The PDK used here is IHP SG13G2 with a modified .lib file: the timing, capacitance and power values were changed, while the .lef, .gds and wire RC files are unchanged. All results below are for the modified .lib, and differ from what the original PDK gives.

`src/rtl/branch_predict_unit.sv`:
```
// rtl/branch_predict_unit.sv - RV32I branch resolution with a 2-bit BHT predictor
// Resolves branches/jumps in execute, predicts at fetch, trains the table, and counts outcomes.
module branch_predict_unit #(
  parameter int          XLEN        = 32,
  parameter int          BHT_ENTRIES = 16,
  parameter int          IDX_W       = $clog2(BHT_ENTRIES),
  parameter int          CNT_W       = 32,
  parameter logic [6:0]  BOP         = 7'h63,
  parameter logic [6:0]  JALOP       = 7'h6F,
  parameter logic [6:0]  JALROP      = 7'h67
) (
  input  logic             clk,
  input  logic             reset,
  input  logic [XLEN-1:0]  fetch_pc,
  output logic             pred_taken,
  input  logic             ex_valid,
  input  logic [XLEN-1:0]  ex_pc,
  input  logic [6:0]       opCode,
  input  logic [2:0]       funct3,
  input  logic [XLEN-1:0]  operand1,
  input  logic [XLEN-1:0]  operand2,
  input  logic             ex_pred_taken,
  output logic             PCsrc,
  output logic             mispredict,
  output logic [CNT_W-1:0] br_count,
  output logic [CNT_W-1:0] mispred_count
);

  logic [1:0]       bht_q [BHT_ENTRIES];
  logic [CNT_W-1:0] br_cnt_q, br_cnt_d;
  logic [CNT_W-1:0] mp_cnt_q, mp_cnt_d;

  logic [IDX_W-1:0] fetch_idx;
  logic [IDX_W-1:0] ex_idx;
  logic             is_branch;
  logic             is_jump;
  logic             is_ctrl;
  logic             br_taken;
  logic             taken;
  logic             train;
  logic [1:0]       ctr_d;

  // Word-aligned PC bits select the counter; no tag, so aliasing is allowed.
  assign fetch_idx  = fetch_pc[IDX_W+1:2];
  assign ex_idx     = ex_pc[IDX_W+1:2];
  assign pred_taken = bht_q[fetch_idx][1];

  always_comb begin
    br_taken = 1'b0;
    case (funct3)
      3'd0:    br_taken = (operand1 == operand2);
      3'd1:    br_taken = (operand1 != operand2);
      3'd4:    br_taken = ($signed(operand1) <  $signed(operand2));
      3'd5:    br_taken = ($signed(operand1) >= $signed(operand2));
      3'd6:    br_taken = (operand1 <  operand2);
      3'd7:    br_taken = (operand1 >= operand2);
      default: br_taken = 1'b0;
    endcase
  end

  assign is_branch = (opCode == BOP) && (funct3 != 3'd2) && (funct3 != 3'd3);
  assign is_jump   = (opCode == JALOP) || (opCode == JALROP);
  assign is_ctrl   = ex_valid && (is_branch || is_jump);
  assign taken     = is_jump || br_taken;
  assign train     = ex_valid && is_branch;

  assign PCsrc      = !reset && is_ctrl && taken;
  assign mispredict = !reset && is_ctrl && (taken != ex_pred_taken);

  always_comb begin
    ctr_d = bht_q[ex_idx];
    if (br_taken) begin
      if (bht_q[ex_idx] != 2'b11) ctr_d = bht_q[ex_idx] + 2'b01;
    end else begin
      if (bht_q[ex_idx] != 2'b00) ctr_d = bht_q[ex_idx] - 2'b01;
    end
  end

  always_comb begin
    br_cnt_d = br_cnt_q;
    mp_cnt_d = mp_cnt_q;
    if (is_ctrl && !(&br_cnt_q)) br_cnt_d = br_cnt_q + CNT_W'(1);
    if (mispredict && !(&mp_cnt_q)) mp_cnt_d = mp_cnt_q + CNT_W'(1);
  end

  always_ff @(posedge clk) begin
    if (reset) begin
      for (int i = 0; i < BHT_ENTRIES; i++) bht_q[i] <= 2'b01;
      br_cnt_q <= '0;
      mp_cnt_q <= '0;
    end else begin
      if (train) bht_q[ex_idx] <= ctr_d;
      br_cnt_q <= br_cnt_d;
      mp_cnt_q <= mp_cnt_d;
    end
  end

  assign br_count      = br_cnt_q;
  assign mispred_count = mp_cnt_q;

  logic unused_pc_bits;
  assign unused_pc_bits = ^{fetch_pc[XLEN-1:IDX_W+2], fetch_pc[1:0],
                            ex_pc[XLEN-1:IDX_W+2], ex_pc[1:0]};

endmodule

```
`config.mk`:
```
export PLATFORM = ihp-sg13g2
export DESIGN_NAME = branch_predict_unit
export DESIGN_NICKNAME = d
export VERILOG_FILES = /design/src/rtl/branch_predict_unit.sv
export SDC_FILE = /design/constraint.sdc
export NUM_CORES = 1
export LEC_CHECK = 0
export CORE_ASPECT_RATIO = 1.2
export CORE_UTILIZATION = 65
export CTS_BUF_LIST = sg13g2_buf_4 sg13g2_buf_8
export DETAILED_ROUTE_END_ITERATION = 6
export DONT_BUFFER_PORTS = 1
export LIB_FILES = /design/modified/sg13g2_stdcell_typ_1p20V_25C.lib
export PLACE_DENSITY_LB_ADDON = 0.05
export SLEW_MARGIN = 5
export SYNTH_ARGS = -nofsm -noshare
export SYNTH_HDL_FRONTEND = slang
export SYNTH_SLANG_ARGS = --single-unit
```
`constraint.sdc`:
```
create_clock -name clk -period 2.11 [get_ports clk]
set_input_delay 0.1055 -clock clk [delete_from_list [all_inputs] [get_ports clk]]
set_output_delay 0.1055 -clock clk [all_outputs]
set_load 0.005 [all_outputs]
```
`ihp-sg13g2_excerpts/config.mk`:
```
# From ihp-sg13g2/config.mk (excerpt)
# A value set with ?= is a default, which the design's own settings replace.
export DONT_USE_CELLS += \
sg13g2_lgcp_1 \
sg13g2_sighold \
sg13g2_slgcp_1 \
sg13g2_dfrbp_2
export IO_PLACER_V ?= Metal2
export IO_PLACER_H ?= Metal3
export MIN_ROUTING_LAYER    ?= Metal2
export MAX_ROUTING_LAYER    ?= Metal5
```
`ihp-sg13g2_excerpts/tech.lef`:
```
# From ihp-sg13g2/lef/sg13g2_tech.lef (excerpt)
LAYER Metal2
  TYPE ROUTING ;
  DIRECTION VERTICAL ;
  PITCH 0.48 ;
  WIDTH 0.20 ;
END Metal2
LAYER Metal3
  TYPE ROUTING ;
  DIRECTION HORIZONTAL ;
  PITCH 0.42 ;
  WIDTH 0.20 ;
END Metal3
LAYER Metal4
  TYPE ROUTING ;
  DIRECTION VERTICAL ;
  PITCH 0.48 ;
  WIDTH 0.20 ;
END Metal4
LAYER Metal5
  TYPE ROUTING ;
  DIRECTION HORIZONTAL ;
  PITCH 0.42 ;
  WIDTH 0.20 ;
END Metal5
# From ihp-sg13g2/lef/sg13g2_stdcell.lef (excerpt)
SITE CoreSite
  CLASS CORE ;
  SIZE 0.48 BY 3.78 ;
END CoreSite
```
`ihp-sg13g2_excerpts/setRC.tcl`:
```
# From ihp-sg13g2/setRC.tcl (excerpt)
# kohm/um and pF/um, for estimates until the routed wires are extracted.
set_layer_rc -layer Metal2 -resistance 2.53519E-03 -capacitance 1.69121E-04
set_layer_rc -layer Metal3 -resistance 1.54329E-03 -capacitance 1.82832E-04
set_layer_rc -layer Metal4 -resistance 6.31424E-04 -capacitance 1.66454E-04
set_layer_rc -layer Metal5 -resistance 6.84051E-04 -capacitance 8.57431E-05
set_wire_rc -signal -resistance 2.07259E-03 -capacitance 1.73072E-04
set_wire_rc -clock -resistance 2.48603E-03 -capacitance 1.44812E-04
```
`ihp-sg13g2_excerpts/modified/cells.lib`:
```
/* modified .lib: these are not the original PDK's values */
/* Excerpt of the modified library that the flow read. Cells: for some kinds of gate, the type with
   the most instances after synthesis. Some cells of the worst setup path after synthesis are
   included. Some of that path's arcs have their delay table, with only the index points near the
   path's slews and loads. Of an arc's conditions, only those that set its delay on the path are
   kept. Further tables are examples, with their first few index points only. Everything else is
   left out. */
/* /design/modified/sg13g2_stdcell_typ_1p20V_25C.lib (modified) */
library (sg13g2_stdcell_typ_1p20V_25C) {
  delay_model : table_lookup;
  capacitive_load_unit (1,pf);
  leakage_power_unit : "1pW";
  time_unit : "1ns";
  voltage_unit : "1V";
  input_threshold_pct_fall : 50;
  input_threshold_pct_rise : 50;
  nom_voltage : 1.2;
  output_threshold_pct_fall : 50;
  output_threshold_pct_rise : 50;
  slew_lower_threshold_pct_fall : 20;
  slew_lower_threshold_pct_rise : 20;
  slew_upper_threshold_pct_fall : 80;
  slew_upper_threshold_pct_rise : 80;
  power_lut_template (POWER_7x7ds1) {
    variable_1 : input_transition_time;
    variable_2 : total_output_net_capacitance;
  }
  lu_table_template (TIMING_DELAY_7x7ds1) {
    variable_1 : input_net_transition;
    variable_2 : total_output_net_capacitance;
  }
  power_lut_template (passive_POWER_7x1ds1) {
    variable_1 : input_transition_time;
  }
  cell (sg13g2_a21oi_1) {
    area : 9.072;
    cell_leakage_power : 287.337;
    pin (Y) {
      direction : "output";
      function : "!((A1*A2)+B1)";
      max_capacitance : 0.3;
    }
    pin (A1) {
      direction : "input";
      capacitance : 0.00331531;
    }
    pin (A2) {
      direction : "input";
      capacitance : 0.00335444;
    }
    pin (B1) {
      direction : "input";
      capacitance : 0.00316612;
    }
  }
  cell (sg13g2_a221oi_1) {
    area : 14.5152;
    pin (Y) {
      direction : "output";
      function : "!((A1*A2)+(B1*B2)+C1)";
      max_capacitance : 0.3;
      timing () {
        related_pin : "B2";
        timing_sense : negative_unate;
        timing_type : combinational;
        when : "(A1 * !A2 * B1 * !C1)";
        cell_fall (TIMING_DELAY_7x7ds1) {
          index_1 ("0.0966, 0.174");
          index_2 ("0.001, 0.0234");
          values ( \
            "0.0784067, 0.178478", \
            "0.0984165, 0.210431" \
          );
        }
      }
    }
    pin (A1) {
      direction : "input";
      capacitance : 0.00326321;
    }
    pin (A2) {
      direction : "input";
      capacitance : 0.00330272;
    }
    pin (B1) {
      direction : "input";
      capacitance : 0.00321698;
    }
    pin (B2) {
      direction : "input";
      capacitance : 0.00332265;
    }
    pin (C1) {
      direction : "input";
      capacitance : 0.00314149;
    }
  }
  cell (sg13g2_and4_1) {
    area : 14.5152;
    cell_leakage_power : 262.803;
    pin (X) {
      direction : "output";
      function : "(A*B*C*D)";
      max_capacitance : 0.3;
      timing () {
        related_pin : "A";
        timing_sense : positive_unate;
        timing_type : combinational;
        cell_rise (TIMING_DELAY_7x7ds1) {
          index_1 ("0.0186, 0.0966");
          index_2 ("0.001, 0.0234");
          values ( \
            "0.0739589, 0.127823", \
            "0.093509, 0.147818" \
          );
        }
      }
    }
    pin (A) {
      direction : "input";
      capacitance : 0.00260675;
    }
    pin (B) {
      direction : "input";
      capacitance : 0.00274537;
    }
    pin (C) {
      direction : "input";
      capacitance : 0.00274031;
    }
    pin (D) {
      direction : "input";
      capacitance : 0.00274907;
    }
  }
  cell (sg13g2_buf_1) {
    area : 7.2576;
    cell_leakage_power : 158.856;
    pin (X) {
      direction : "output";
      function : "A";
      max_capacitance : 0.3;
      timing () {
        related_pin : "A";
        timing_sense : positive_unate;
        timing_type : combinational;
        cell_rise (TIMING_DELAY_7x7ds1) {
          index_1 ("0.0186, 0.0966, 0.174");
          index_2 ("0.001, 0.0234");
          values ( \
            "0.0313116, 0.0726485", \
            "0.0522738, 0.0940136", \
            "0.0653864, 0.107591" \
          );
        }
      }
    }
    pin (A) {
      direction : "input";
      capacitance : 0.00233129;
    }
  }
  cell (sg13g2_dfrbpq_1) {
    area : 48.9888;
    cell_leakage_power : 678.986;
    pin (Q) {
      direction : "output";
      function : "IQ";
      max_capacitance : 0.3;
      timing () {
        related_pin : "CLK";
        timing_sense : non_unate;
        timing_type : rising_edge;
        cell_rise (TIMING_DELAY_7x7ds1) {
          index_1 ("0.0186, 0.0966");
          index_2 ("0.001, 0.0234, 0.039");
          values ( \
            "0.115671, 0.163951, 0.196005", \
            "0.143473, 0.192179, 0.224319" \
          );
        }
      }
    }
    pin (CLK) {
      direction : "input";
      capacitance : 0.0034898;
      internal_power () {
        rise_power (passive_POWER_7x1ds1) {
          index_1 ("0.0186, 0.0966, 0.174");
          values ( \
            "0.0160179, 0.0154577, 0.015496" \
          );
        }
      }
    }
    pin (D) {
      direction : "input";
      capacitance : 0.00178872;
    }
    pin (RESET_B) {
      direction : "input";
      capacitance : 0.00640919;
    }
    ff (IQ,IQN) {
      clear : "RESET_B'";
      clocked_on : "CLK";
      next_state : "D";
    }
  }
  cell (sg13g2_inv_1) {
    area : 5.4432;
    cell_leakage_power : 161.918;
    pin (Y) {
      direction : "output";
      function : "!(A)";
      max_capacitance : 0.3;
      timing () {
        related_pin : "A";
        timing_sense : negative_unate;
        timing_type : combinational;
        cell_rise (TIMING_DELAY_7x7ds1) {
          index_1 ("0.0186, 0.0966");
          index_2 ("0.001, 0.0234");
          values ( \
            "0.013984, 0.0577299", \
            "0.0270867, 0.0866177" \
          );
        }
      }
    }
    pin (A) {
      direction : "input";
      capacitance : 0.00341227;
    }
  }
  cell (sg13g2_mux2_1) {
    area : 18.144;
    cell_leakage_power : 549.336;
    pin (X) {
      direction : "output";
      function : "(!S*A0)+(S*A1)";
      max_capacitance : 0.3;
      internal_power () {
        related_pin : "S";
        rise_power (POWER_7x7ds1) {
          index_1 ("0.0186, 0.0966, 0.174");
          index_2 ("0.001, 0.0234");
          values ( \
            "0.0134336, 0.0139969", \
            "0.0132984, 0.0138332", \
            "0.0132523, 0.0136822" \
          );
        }
      }
    }
    pin (A0) {
      direction : "input";
      capacitance : 0.0035591;
    }
    pin (A1) {
      direction : "input";
      capacitance : 0.0036923;
    }
    pin (S) {
      direction : "input";
      capacitance : 0.0064644;
    }
  }
  cell (sg13g2_mux2_2) {
    area : 19.9584;
    pin (X) {
      direction : "output";
      function : "(!S*A0)+(S*A1)";
      max_capacitance : 0.6;
      timing () {
        related_pin : "S";
        timing_sense : negative_unate;
        timing_type : combinational;
        when : "(A0 * !A1)";
        cell_fall (TIMING_DELAY_7x7ds1) {
          index_1 ("0.0966, 0.174");
          index_2 ("0.001, 0.0468");
          values ( \
            "0.160453, 0.225895", \
            "0.178138, 0.243419" \
          );
        }
      }
    }
    pin (A0) {
      direction : "input";
      capacitance : 0.00354826;
    }
    pin (A1) {
      direction : "input";
      capacitance : 0.00368035;
    }
    pin (S) {
      direction : "input";
      capacitance : 0.00645399;
    }
  }
  cell (sg13g2_nand2_1) {
    area : 7.2576;
    cell_leakage_power : 199.864;
    pin (Y) {
      direction : "output";
      function : "!(A*B)";
      max_capacitance : 0.3;
    }
    pin (A) {
      direction : "input";
      capacitance : 0.00360741;
    }
    pin (B) {
      direction : "input";
      capacitance : 0.00372265;
    }
  }
  cell (sg13g2_nand2b_1) {
    area : 9.072;
    pin (Y) {
      direction : "output";
      function : "!(!A_N*B)";
      max_capacitance : 0.3;
      timing () {
        related_pin : "A_N";
        timing_sense : positive_unate;
        timing_type : combinational;
        cell_fall (TIMING_DELAY_7x7ds1) {
          index_1 ("0.0186, 0.0966");
          index_2 ("0.001, 0.0234, 0.039");
          values ( \
            "0.0369637, 0.0936247, 0.131431", \
            "0.0559663, 0.112977, 0.150875" \
          );
        }
      }
    }
    pin (A_N) {
      direction : "input";
      capacitance : 0.00280272;
    }
    pin (B) {
      direction : "input";
      capacitance : 0.00378171;
    }
  }
  cell (sg13g2_nor2_1) {
    area : 7.2576;
    cell_leakage_power : 111.117;
    pin (Y) {
      direction : "output";
      function : "!(A+B)";
      max_capacitance : 0.3;
      internal_power () {
        related_pin : "B";
        rise_power (POWER_7x7ds1) {
          index_1 ("0.0186, 0.0966, 0.174");
          index_2 ("0.001, 0.0234, 0.039");
          values ( \
            "0.0031776, 0.00377194, 0.00377551", \
            "0.00305894, 0.00341162, 0.00346215", \
            "0.00327814, 0.00338016, 0.00340724" \
          );
        }
      }
    }
    pin (A) {
      direction : "input";
      capacitance : 0.00319271;
    }
    pin (B) {
      direction : "input";
      capacitance : 0.00306501;
    }
  }
  cell (sg13g2_nor4_2) {
    area : 21.7728;
    pin (Y) {
      direction : "output";
      function : "!(A+B+C+D)";
      max_capacitance : 0.6;
      timing () {
        related_pin : "B";
        timing_sense : negative_unate;
        timing_type : combinational;
        cell_rise (TIMING_DELAY_7x7ds1) {
          index_1 ("0.0186, 0.0966");
          index_2 ("0.001, 0.0468");
          values ( \
            "0.0744814, 0.266846", \
            "0.0922404, 0.285536" \
          );
        }
      }
    }
    pin (A) {
      direction : "input";
      capacitance : 0.00604682;
    }
    pin (B) {
      direction : "input";
      capacitance : 0.00600302;
    }
    pin (C) {
      direction : "input";
      capacitance : 0.00595566;
    }
    pin (D) {
      direction : "input";
      capacitance : 0.00581067;
    }
  }
  cell (sg13g2_o21ai_1) {
    area : 9.072;
    cell_leakage_power : 341.928;
    pin (Y) {
      direction : "output";
      function : "!((A1+A2)*B1)";
      max_capacitance : 0.3;
      timing () {
        related_pin : "A2";
        timing_sense : negative_unate;
        timing_type : combinational;
        cell_fall (TIMING_DELAY_7x7ds1) {
          index_1 ("0.174, 0.3294, 0.6408");
          index_2 ("0.001, 0.0234, 0.039");
          values ( \
            "0.0692496, 0.18184, 0.24449", \
            "0.0830777, 0.224672, 0.294866", \
            "0.0974326, 0.289277, 0.375446" \
          );
        }
      }
    }
    pin (A1) {
      direction : "input";
      capacitance : 0.00387728;
    }
    pin (A2) {
      direction : "input";
      capacitance : 0.00384169;
    }
    pin (B1) {
      direction : "input";
      capacitance : 0.00369107;
    }
  }
  cell (sg13g2_or2_1) {
    area : 9.072;
    cell_leakage_power : 302.174;
    pin (X) {
      direction : "output";
      function : "(A+B)";
      max_capacitance : 0.3;
    }
    pin (A) {
      direction : "input";
      capacitance : 0.00340687;
    }
    pin (B) {
      direction : "input";
      capacitance : 0.00317003;
    }
  }
  cell (sg13g2_or4_2) {
    area : 16.3296;
    pin (X) {
      direction : "output";
      function : "(A+B+C+D)";
      max_capacitance : 0.6;
      timing () {
        related_pin : "B";
        timing_sense : positive_unate;
        timing_type : combinational;
        cell_rise (TIMING_DELAY_7x7ds1) {
          index_1 ("0.0186, 0.0966");
          index_2 ("0.001, 0.0468");
          values ( \
            "0.0581725, 0.114589", \
            "0.0917692, 0.148648" \
          );
        }
      }
    }
    pin (A) {
      direction : "input";
      capacitance : 0.00354373;
    }
    pin (B) {
      direction : "input";
      capacitance : 0.00344328;
    }
    pin (C) {
      direction : "input";
      capacitance : 0.00339963;
    }
    pin (D) {
      direction : "input";
      capacitance : 0.00328172;
    }
  }
  cell (sg13g2_tiehi) {
    area : 7.2576;
    cell_leakage_power : 91.1638;
    pin (L_HI) {
      direction : "output";
      function : "1";
    }
  }
  cell (sg13g2_xor2_1) {
    area : 14.5152;
    cell_leakage_power : 295.707;
    pin (X) {
      direction : "output";
      function : "(A^B)";
      max_capacitance : 0.3;
      timing () {
        related_pin : "A";
        timing_sense : non_unate;
        timing_type : combinational;
        cell_rise (TIMING_DELAY_7x7ds1) {
          index_1 ("0.0186, 0.0966");
          index_2 ("0.001, 0.0234");
          values ( \
            "0.0375848, 0.122027", \
            "0.0558973, 0.143211" \
          );
        }
      }
    }
    pin (A) {
      direction : "input";
      capacitance : 0.00718159;
    }
    pin (B) {
      direction : "input";
      capacitance : 0.00641951;
    }
  }
}
```
(results with the modified .lib)
# The excerpt's cells in the synthesized netlist

Instances and area:

| library cell     | number | area of all instances (um^2) |
|---|---|---|
| nor2_1           | 98     | 711.2 |
| dfrbpq_1         | 96     | 4,702.9 |
| mux2_1           | 65     | 1,179.4 |
| nand2_1          | 62     | 450.0 |
| inv_1            | 40     | 217.7 |
| buf_1            | 37     | 268.5 |
| xor2_1           | 35     | 508.0 |
| o21ai_1          | 33     | 299.4 |
| nand2b_1         | 28     | 254.0 |
| a21oi_1          | 20     | 181.4 |
| or2_1            | 17     | 154.2 |
| a221oi_1         | 16     | 232.2 |
| and4_1           | 12     | 174.2 |
| nor4_2           | 3      | 65.3 |
| mux2_2           | 3      | 59.9 |
| or4_2            | 1      | 16.3 |
| tiehi            | 1      | 7.3 |
| other types (26) | 269    | 3,342.0 |
| total            | 836    | 12,824.1 |

# Slew, load and delay along the worst setup path after synthesis

Ideal clock, no wire load.

Kind: input -> register
Arrival at the input port: 0.1055 ns

Arcs:

| library cell | pins     | transitions  | input slew (ns) | fanout | load capacitance (pF) | arc delay (ns) |
|---|---|---|---|---|---|---|
| nand2b_1     | A_N -> Y | fall -> fall | 0.0000          | 3      | 0.0104                | 0.0563 |
| a221oi_1     | B1 -> Y  | fall -> rise | 0.0432          | 1      | 0.0034                | 0.1229 |
| a221oi_1     | B2 -> Y  | rise -> fall | 0.1094          | 2      | 0.0069                | 0.1088 |
| nor4_1       | A -> Y   | fall -> rise | 0.0869          | 1      | 0.0035                | 0.1174 |
| or4_2        | B -> X   | rise -> rise | 0.0859          | 1      | 0.0039                | 0.0907 |
| nand4_1      | B -> Y   | rise -> fall | 0.0201          | 2      | 0.0064                | 0.0677 |
| a22oi_1      | B1 -> Y  | fall -> rise | 0.0660          | 2      | 0.0130                | 0.1454 |
| mux2_2       | S -> X   | rise -> fall | 0.1477          | 6      | 0.0243                | 0.2054 |
| nor4_2       | B -> Y   | fall -> rise | 0.0566          | 6      | 0.0237                | 0.1788 |
| o21ai_1      | A2 -> Y  | rise -> fall | 0.1815          | 2      | 0.0091                | 0.1113 |
| mux2_1       | S -> X   | fall -> rise | 0.0750          | 1      | 0.0018                | 0.1179 |

Arrival time: 1.4281 ns
Data required time: 2.0236 ns
Setup slack: 0.5955 ns

(results with the modified .lib)
==> results_dict.tcl <==
set metrics [dict create \
    status "finished with violations" \
    violations "max-fanout violations" \
    hold_path_class "in2reg" \
    drive_gt1_share_pct 4.41 \
    drtAntennaViolNets 0 \
    tns_ns 0 \
    htreeDepth 4 \
    io_buffers 0 \
    hold_ws_ns 0.0518 \
    fin_skew_ns 0.00311 \
    postSynthAreaPerCell_um2 15.3 \
    synth_seq_cells 96 \
    min_period_over_period_pct 82.1 \
    cts_buffer_depth 2 \
    gp_congestion 0.619 \
    setup_viol 0 \
    rows 40 \
    first_iter_violations 355 \
    firstDrtPassIters 4 \
    rrSetupSlack_ns 0.41 \
    crit_fanout 8 \
    layout_commonest_cell "nor2_1" \
    clk_pin_slew_worst_paths_ns 0.02 \
    initial_core_util_pct 66.4 \
    dr_wl_metal4_mm 1.01 \
    drv_fanout 1 \
    post_drt_wl_per_cell_um 26.7 \
    fp.coreArea_mm2 0.0193 \
    yosysSeqAreaShare_pct 36.7 \
    fmax_mhz 577 \
    groute.usage.overall_pct 10.7 \
    worstPathArrival_ns 1.63 \
    period_needed_ns 1.73 \
    netlist_area_mm2 0.0128 \
    final_cell_mix "nor2_1 (98), dfrbpq_1 (96), tiehi (96)" \
    grt_pass1_vias 5888 \
    cts_resized 0 \
    wl_metal2_mm 12.6 \
    highest_layer "Metal5" \
    grt_remaining_overflow 0 \
    timing.rr.end "mispred_count[20]" \
    end_kind "output port" \
    cp-start-kind "input port" \
    cp_cell_sequence "nand2b_1 -> a221oi_1 -> a221oi_1 -> nor4_1 -> or4_2 -> nand4_1 -> a22oi_1 -> mux2_2 -> nor3_1 -> buf_2 -> nor3_1" \
    cts_root_buf "buf_8" \
    yosys.area.top_type "dfrbpq_1" \
    clkSinkCount 96 \
    dpl.hpwl_mm 19.3 \
    remaining_drc_errors 0 \
    p_per_area_mw_per_mm2 398 \
    fp.dieArea_mm2 0.0308 \
    peakVddDrop_v 0.00547 \
    seq_power_share_pct 65.5 \
    hold_violations 0 \
    worst-setup-path-type "in2out" \
    leakagePower_uw 0.698 \
    design_area_mm2 0.0135 \
    slowest_delay_ns 0.24 \
    worstSkewPairLatency_ns 0.14 \
    numCtsBuffers 17 \
    diodes 0 \
    grt_pass1_wl_mm 38.5 \
    slew_viol_final 0 \
    routed_wl_mm 24.2 \
    synth.distinct_cells 43 \
    dr_wl_metal3_mm 10.6 \
    power_frac_clock_pct 28.2 \
    crit_slowest_cell "mux2_2" \
    slew_headroom_pct 89.7 \
    placedCellCount 891 \
    antenna_found_initial 0 \
    num_vias 5872 \
    r2r_cells 11 \
    taps 0 \
    synthesis.instances 836 \
    tightest_slew_ns 0.259 \
    switching_power_uw 635 \
    grt_max_degree 124 \
    min_from "reset" \
    vias_per_cell 6.47 \
    fp.dieH_um 189 \
    io_pins 209 \
    nFillCells 900 \
    dieWidth_um 163 \
    min_to "br_count[1]" \
    synth_warnings 1 \
    fin_cells 908 \
    placedInstanceArea_mm2 0.0131 \
    reg2reg_from "mispred_count[1]" \
    synth_top_area_share_pct 36.7 \
    combPwrFrac_pct 6.3 \
    syn2layout_area_growth_pct 5.25 \
    cp.required_ns 2.00 \
    drv_cap 0 \
    ys_top_cells_by_area "dfrbpq_1 (37%), mux2_1 (9.2%), nor2_1 (5.5%), nor2b_1 (5.0%), mux4_1 (4.5%)" \
    grt_setup_unrepaired "false" \
    sw_frac_of_total_pct 11.8 \
    ctsHoldBuffers 0 \
    cts_post_setup_buffers_inserted 0 \
    cts_tree "done" \
    p_int_uw 4740 \
    crit_path_start "operand1[0]" \
    hold_depth 1 \
    nets 1052 \
]
[metal layers]
metal	GRT usage, %	vias up
Metal3	16.8	201
Metal4	0.464	4
Metal2	26.6	2627
Metal5	0	-
Metal1	-	3040
[power by group through the flow]
| stage | combinational (uW) | sequential [uW] | clock (uW) |
|---|---|---|---|
| floorplan | 370 | 3540 | 0 |
| global placement | 324 | 3540 | 0 |
| detailed placement | 333 | 3540 | 0 |
| CTS | 334 | 3520 | 1540 |
| global route | 366 | 3520 | 1610 |
| finish | 339 | 3520 | 1520 |
[synth_stat cells (all sizes together)]
library cell   n
a21o           5
a21oi         23
a221oi        16
a22oi          3
and2          11
and3          12
and4          13
buf           50
dfrbpq        96
dlygate4sd2    1
inv           40
mux2          68
mux4          15
nand2         63
nand2b        30
nand3         28
nand3b         5
nand4         28
nor2          98
nor2b         74
nor3          18
nor4          28
o21ai         33
or2           18
or3            4
or4            4
tiehi          1
xnor2         16
xor2          35
[worst max-delay path by stage]
stage / endpoint / slack, ns / depth (start not counted)
floorplan: mispred_count[20] / 0.60 / 11
global placement: mispred_count[6] / 0.36 / 12
detailed placement: mispred_count[8] / 0.31 / 12
CTS: mispredict / 0.40 / 11
global route: mispredict / 0.27 / 11
finish: mispredict / 0.38 / 11
[state kept, by name (all words and copies together), names as in the netlist]
register	cells
br_count	32
mispred_count	32
bht_q	32
[worst max-delay path, delay by kind of cell]
kind | cells | cell delay (ns)
AND/OR/NAND/NOR | 6 | 0.67
buffers and inverters | 1 | 0.12
multiplexers | 1 | 0.24
AO/OA/AOI/OAI | 3 | 0.47
[logic make-up after synthesis]
| family | after synthesis | synth area share [%] |
|---|---|---|
| AND/OR/NAND/NOR | 434 | 31.1 |
| other | 1 | 0.0566 |
| multiplexers | 83 | 14.1 |
| XOR/XNOR | 51 | 5.77 |
| AO/OA/AOI/OAI | 80 | 6.65 |
| buffers and inverters | 91 | 5.59 |
| flip-flops | 96 | 36.7 |
[stage by stage]
step           power [uW]  util (%)  setup slack (ns)
3_3_place_gp         3860      67.8             0.361
3_5_place_dp         3870      67.8             0.305
4_1_cts              5390      69.9             0.402
6_report             5370      69.9             0.377
2_1_floorplan        3910         -             0.596
5_1_grt              5490      69.9             0.270
[final cells by class]
cell class                      count  area (um2)  share of cell area (%)
Tie cell                           96         697                    5.16
Sequential cell                    96        4700                    34.8
Inverter                           40         218                    1.61
Timing Repair Buffer               11        81.6                   0.605
Clock buffer                       17         401                    2.97
Multi-Input combinational cell    648        7400                    54.8
Power figures use the tool's default switching activity.
